[config.mk]
export PLATFORM = ihp-sg13g2
export DESIGN_NAME = ej32_ss
export DESIGN_NICKNAME = d
export VERILOG_FILES = /design/src/rtl/ej32_pkg.sv /design/src/rtl/ej32_ss_ram.sv /design/src/rtl/ej32_ss.sv
export SDC_FILE = /design/constraint.sdc
export NUM_CORES = 2
export LEC_CHECK = 0
export ABC_AREA = 1
export BUFFER_PORTS_ARGS = -buffer_cell sg13g2_buf_2
export CAP_MARGIN = 15
export CORE_MARGIN = 30
export CORE_UTILIZATION = 35
export CTS_CLUSTER_SIZE = 6
export DETAILED_ROUTE_END_ITERATION = 12
export GPL_TIMING_DRIVEN = 0
export PLACE_DENSITY = 0.58
export SLEW_MARGIN = 20
export SYNTH_ARGS = -nofsm -noshare
export SYNTH_HDL_FRONTEND = slang
export SYNTH_SLANG_ARGS = --single-unit
[constraint.sdc]
create_clock -name clk -period 1.82 [get_ports clk]
set_input_delay 0.273 -clock clk [delete_from_list [all_inputs] [get_ports clk]]
set_output_delay 0.273 -clock clk [all_outputs]
set_load 0.05 [all_outputs]
[src/rtl/ej32_pkg.sv]
// Shared eJ32 types: stack op encoding and default data-stack geometry.
package ej32_pkg;

   typedef enum logic [1:0] {
      sNOP  = 2'd0,
      sPOP  = 2'd1,
      sPUSH = 2'd2,
      sMOVE = 2'd3
   } stack_op;

   localparam int SS_DEPTH = 64;
   localparam int SS_DW    = 32;

endpackage

[src/rtl/ej32_ss_ram.sv]
// Data-stack register file: one synchronous write port, two asynchronous read ports.
module ss_ram #(
   parameter int DEPTH = 64,
   parameter int DW    = 32,
   parameter int AW    = $clog2(DEPTH)
) (
   input  logic          clk,
   input  logic          we,
   input  logic [AW-1:0] wa,
   input  logic [DW-1:0] wd,
   input  logic [AW-1:0] ra0,
   output logic [DW-1:0] rd0,
   input  logic [AW-1:0] ra1,
   output logic [DW-1:0] rd1
);

   logic [DW-1:0] mem [DEPTH];

   always_ff @(posedge clk) begin
      if (we) mem[wa] <= wd;
   end

   assign rd0 = mem[ra0];
   assign rd1 = mem[ra1];

endmodule

[src/rtl/ej32_ss.sv]
// eJ32 data-stack slave: circular stack with depth tracking, sticky flags and a pick port.
module ej32_ss
   import ej32_pkg::*;
#(
   parameter int DEPTH = SS_DEPTH,
   parameter int DW    = SS_DW,
   localparam int AW   = $clog2(DEPTH)
) (
   input  logic          clk,
   input  logic          rst,
   input  stack_op       op,
   input  logic [DW-1:0] vi,
   output logic [DW-1:0] s,
   input  logic [AW-1:0] pidx,
   output logic [DW-1:0] pv,
   output logic [AW:0]   depth,
   output logic          full,
   output logic          empty,
   output logic          ovf,
   output logic          udf,
   input  logic          clr
);

   localparam logic [AW:0] DFULL = (AW+1)'(DEPTH);

   logic [AW-1:0] sp, sp_n, sp_inc, sp_dec, wa;
   logic [AW:0]   depth_n;
   logic [DW-1:0] s_n, rd_pop;
   logic          ovf_n, udf_n, we;

   assign sp_inc = sp + 1'b1;
   assign sp_dec = sp - 1'b1;
   assign full   = (depth == DFULL);
   assign empty  = (depth == '0);

   ss_ram #(
      .DEPTH (DEPTH),
      .DW    (DW),
      .AW    (AW)
   ) u_ram (
      .clk (clk),
      .we  (we),
      .wa  (wa),
      .wd  (vi),
      .ra0 (sp_dec),
      .rd0 (rd_pop),
      .ra1 (sp - pidx),
      .rd1 (pv)
   );

   // flag set takes priority over clr because the set assignments come last
   always_comb begin
      we      = 1'b0;
      wa      = sp;
      sp_n    = sp;
      depth_n = depth;
      s_n     = s;
      ovf_n   = ovf & ~clr;
      udf_n   = udf & ~clr;
      case (op)
         sPUSH: begin
            we   = rst;
            wa   = sp_inc;
            sp_n = sp_inc;
            s_n  = vi;
            if (full) ovf_n = 1'b1;
            else      depth_n = depth + 1'b1;
         end
         sPOP: begin
            sp_n = sp_dec;
            s_n  = rd_pop;
            if (empty) udf_n = 1'b1;
            else       depth_n = depth - 1'b1;
         end
         sMOVE: begin
            we  = rst;
            s_n = vi;
         end
         default: ;
      endcase
   end

   always_ff @(posedge clk or negedge rst) begin
      if (!rst) begin
         sp    <= '0;
         depth <= '0;
         s     <= '0;
         ovf   <= 1'b0;
         udf   <= 1'b0;
      end else begin
         sp    <= sp_n;
         depth <= depth_n;
         s     <= s_n;
         ovf   <= ovf_n;
         udf   <= udf_n;
      end
   end

endmodule

==> results list <==
- The floorplan step defined a die boundary enclosing 775,000 um2.
* Area fraction in compound gates after synthesis: between 10 and 15%
* CTS clk-pin slew, worst paths: 0.02 ns
- Relative to the synthesized area, the layout overhead comes to 28.4%.
- Standard cell area after detailed placement: between 200,000 and 300,000 um2
- Summing all non-filler instances in the final layout gives an area of 302,000 um2.
- Global routing consumed, on the Metal4 layer, between 10% and 20% of the routing resources.
- Summed over all failing endpoints, the final setup total negative slack is -2288.86 ns.
* Maximum count of clock buffers along a single path: 4
- Gr ovfl total: 0
- DR WL/cell: about 75 um
- Once routing completed, OpenROAD measured the worst setup slack at -1.89 ns.
- Overall track demand over capacity in global routing: 25.9%
* Vias per cell: 8.08
* Max IR drop VDD: slightly above 0.08 V
- Number of max-cap violations: 2
- Detailed routing placed a total of about 400,000 um of wire on Metal4.
* Synthesized-area fraction occupied by xor and xnor cells: less than 1%
- For this run, the number of Yosys warnings is 1.
- CTS H-tree lvls: 6
- STA classifies the critical path endpoint as a register.
* Setup repair after global routing missed its margin: yes
- Clock skew: between 0.02 and 0.03 ns
* Count of antenna-violating nets left after detailed routing: 0
- Type of the worst setup path: reg2reg
- Commonest cells after routing, fill and taps aside: 6,695 x sg13g2_nand2_1, 2,909 x sg13g2_o21ai_1, 2,094 x sg13g2_dfrbpq_1, 2,048 x sg13g2_tiehi, 1,532 x sg13g2_nand3_1
* Fraction of layout cells with a size suffix above 1: between 10% and 20%
- Layout Cells excl Fill: ~22,000
- Dividing the synthesized area by the synthesized cell count gives around 13 um2.
* Simple-gate portion of the synthesized area: a little under a third
- Count of vias placed by the detailed router: 178,915
* Metal2 layer wirelength in the final routing: about 460,000 um
* Number of detailed-route iterations in the first pass: 8
- Count of placed standard cells including taps: 21,254
* Portion of the clock cycle consumed by the worst path in the final layout: 204%
- Total I/O pin count: approximately 120
- The via count of the first global-routing pass was roughly 140k.
* Max-slew headroom at the worst pin: between 40 and 50%
- After detailed routing, the number of remaining DRC violations is 0.
- Post-synth design cell area: about 240,000 um2
- Entering global routing, the biggest net connects 17 pins.
- The max-slew violation total from the final report is 0.
- The initial antenna violation count is between 100 and 150.
- Counting flops and latches in the post-synthesis netlist gives between 2,000 and 2,500.
* Total of endpoints with negative setup slack in the final report: approximately 2,100
* Run status: finished, violations left
* Global placement routability congestion: a little over 0.8
- Seq/Total Area, Yosys: between 40% and 50%
* Power density over cell area: ~1100 nW/um2
- Endpoint, Worst Hold: s[11]
* Pre-CTS worst setup slack: -4.65 ns
- Buffers placed on the I/O ports in this run total around 120.
- Iteration-0 DRC Markers: just under 40,000
- The number of max-fanout violations in the final report is 65.
* Start point of the worst hold path: vi[11]
- Summed over all nets, the half-perimeter wirelength after detailed placement is approximately 1,400,000 um.
- Tap cell count: 0
* Initial core utilization: approximately a third
- Highest-utilization routing layer at the global route stage: Metal2
- The first global-routing pass estimated just under 2,000,000 um of wire.
* RR Endpoint: s[15]
* Metal2 layer usage reported by global route: about 43%
* Core area: roughly 670,000 um2
- In this run the vertical extent of the chip is ~900 um.
- CTS saw about 2,100 sinks.
* Type of the worst min-delay path: in2reg
- Metal3 wirelength from detailed routing: 597,000 um
* Critical path required time: between 2 and 2.5 ns
* Source of the worst register-to-register timing path: sp[1]
* Cell leakage power: around 25 uW
* FP Rows: ~220
- TritonCTS clock tree: done
- Clock tree synthesis selected as its root buffer the cell sg13g2_buf_16.
- The final layout contains routed wiring with a total length of 1,650,000 um.
- Global routing consumed, on the Metal3 layer, approximately 38% of the routing resources.
- For the worst-skew pair, the clock arrives at the later sink with an insertion delay of 0.55 ns.
- Number of nets in the layout: about 22,000
- The count of final hold-check violations is 0.
* Hold depth: 5
- Leaving out fill and tap cells, the most frequent cell in the layout is sg13g2_nand2_1.
* Data arrival time of the critical path: 4.12 ns
- Time the worst path needs with I/O delays and setup: ~3.7 ns
- Across all register-to-register paths, the minimum setup slack is -1.89 ns.
- R2R depth: 17
- Share of synthesized area spent on multiplexers: 0%
- The floorplan step set the die width to approximately 900 um.
- Slew at the pin closest to its max-slew limit: approximately 1.3 ns
- Cell count after synthesis: roughly 17,000
- TritonCTS buffer count: 419
- By area, the combinational part of the netlist is dominated by simple AND/OR/NAND/NOR gates.
* Number of library cell types mapped by synthesis: 33
- Largest fanout on the critical path: 8
- The checks that failed: max-capacitance violations, max-fanout violations, negative setup slack.
- Startpoint type of the worst setup path: register
* F_max: ~0.27 GHz
- In the synthesized netlist the dominant register cell turns out to be sg13g2_dfrbpq_1.
## power by group
group	switching, uW	total [uW]	internal [uW]
sequential	9790	92300	82600
combinational	146000	195000	49400
clock	18300	54400	36100
total	174000	342000	168000
## sequential cells by signal, indices dropped and copies added (netlist names)
signal,flops
s,32
sp,6
depth,7
ovf,1
u_ram.mem,2048
udf,1
## kinds of logic after synthesis
family / Yosys count
xor+xnor: 26
other cells: 1
flops: 2095
buf+inv: 2234
compound gates: 3736
simple gates: 9366
## routing by layer
| metal | share of wire (%) | vias to the layer above |
|---|---|---|
| Metal1 | - | 65708 |
| Metal2 | 28 | 79724 |
| Metal3 | 36 | 23884 |
| Metal4 | 24 | 9599 |
| Metal5 | 12 | - |
## stage by stage
step | utilization [%] | hold slack [ns] | power [uW]
after global routing | 45.0 | 0.00114 | 328000
after CTS | 44.1 | 0.00330 | 313000
after detailed placement | 39.5 | 0.281 | 246000
final | 45.1 | 0.210 | 342000
after global placement | 37.6 | 0.277 | 228000
after floorplan | - | 0.267 | 144000
## cells in the mapped netlist, types with 2 or more instances
master              n  area [um2]
sg13g2_a21o_1      65         826
sg13g2_a21oi_1    446        4050
sg13g2_a21oi_2      6        87.1
sg13g2_a221oi_1    12         174
sg13g2_a22oi_1    298        3230
sg13g2_buf_1      419        3040
sg13g2_buf_16      17         771
sg13g2_buf_2      542        4920
sg13g2_buf_4      348        5050
sg13g2_buf_8      373        8800
sg13g2_dfrbpq_1  2095      103000
sg13g2_inv_1      522        2840
sg13g2_inv_2        8        58.1
sg13g2_inv_4        4        43.5
sg13g2_nand2_1   7070       51300
sg13g2_nand2_2     41         446
sg13g2_nand2b_1   142        1290
sg13g2_nand3_1   1532       13900
sg13g2_nand3b_1    37         470
sg13g2_nand4_1     35         381
sg13g2_nor2_1     215        1560
sg13g2_nor2_2       5        54.4
sg13g2_nor2b_1    238        2160
sg13g2_nor3_1      40         363
sg13g2_nor3_2       7         114
sg13g2_o21ai_1   2909       26400
sg13g2_or3_1        2        25.4
sg13g2_xnor2_1     20         290
sg13g2_xor2_1       6        87.1
## critical path: stages (launching register included)
cell,delay [ns]
sg13g2_dfrbpq_1,0.18
sg13g2_buf_8,0.10
sg13g2_nor2_1,0.08
sg13g2_buf_4,0.12
sg13g2_buf_1,0.14
sg13g2_nand4_1,0.10
sg13g2_buf_1,0.13
sg13g2_xnor2_1,0.08
sg13g2_buf_2,0.16
sg13g2_buf_4,0.20
sg13g2_buf_2,0.27
sg13g2_buf_2,0.19
sg13g2_buf_4,0.24
sg13g2_nand3_1,0.58
sg13g2_nand3_1,0.43
sg13g2_nand2_2,0.25
sg13g2_nor2b_2,0.24
sg13g2_nor2_1,0.06
## worst max-delay path by stage
stage,startpoint,to,slack (ns),depth (start not counted)
after floorplan,sp[0],pv[31],0.02,19
after global placement,sp[0],s[14],-2.44,14
after detailed placement,sp[2],s[13],-4.65,20
after CTS,sp[0],pv[31],-1.60,21
after global routing,sp[0],pv[15],-1.71,21
final,sp[1],s[15],-1.89,17
## layout make-up
cell class / count / area, um2
Fill cell: 41436 / 367000
Multi-Input combinational cell: 13128 / 109000
Sequential cell: 2095 / 103000
Buffer: 1697 / 27400
Timing Repair Buffer: 1889 / 23300
Clock buffer: 453 / 20500
Tie cell: 2048 / 14900
Inverter: 535 / 2980
Antenna cell: 288 / 1570
Clock inverter: 2 / 16.3
## timing repair
action | CTS | global route
setup buffers | 61 | 56
cloned | 0 | 0
endpoints found under the setup margin | 2127 | 2127
hold endpoints to repair | 33 | 8
resized for setup | 1734 | 726
hold buffers | 16 | 9
pin swaps | 289 | 258
No activity file was read; power rests on OpenSTA's default activity.
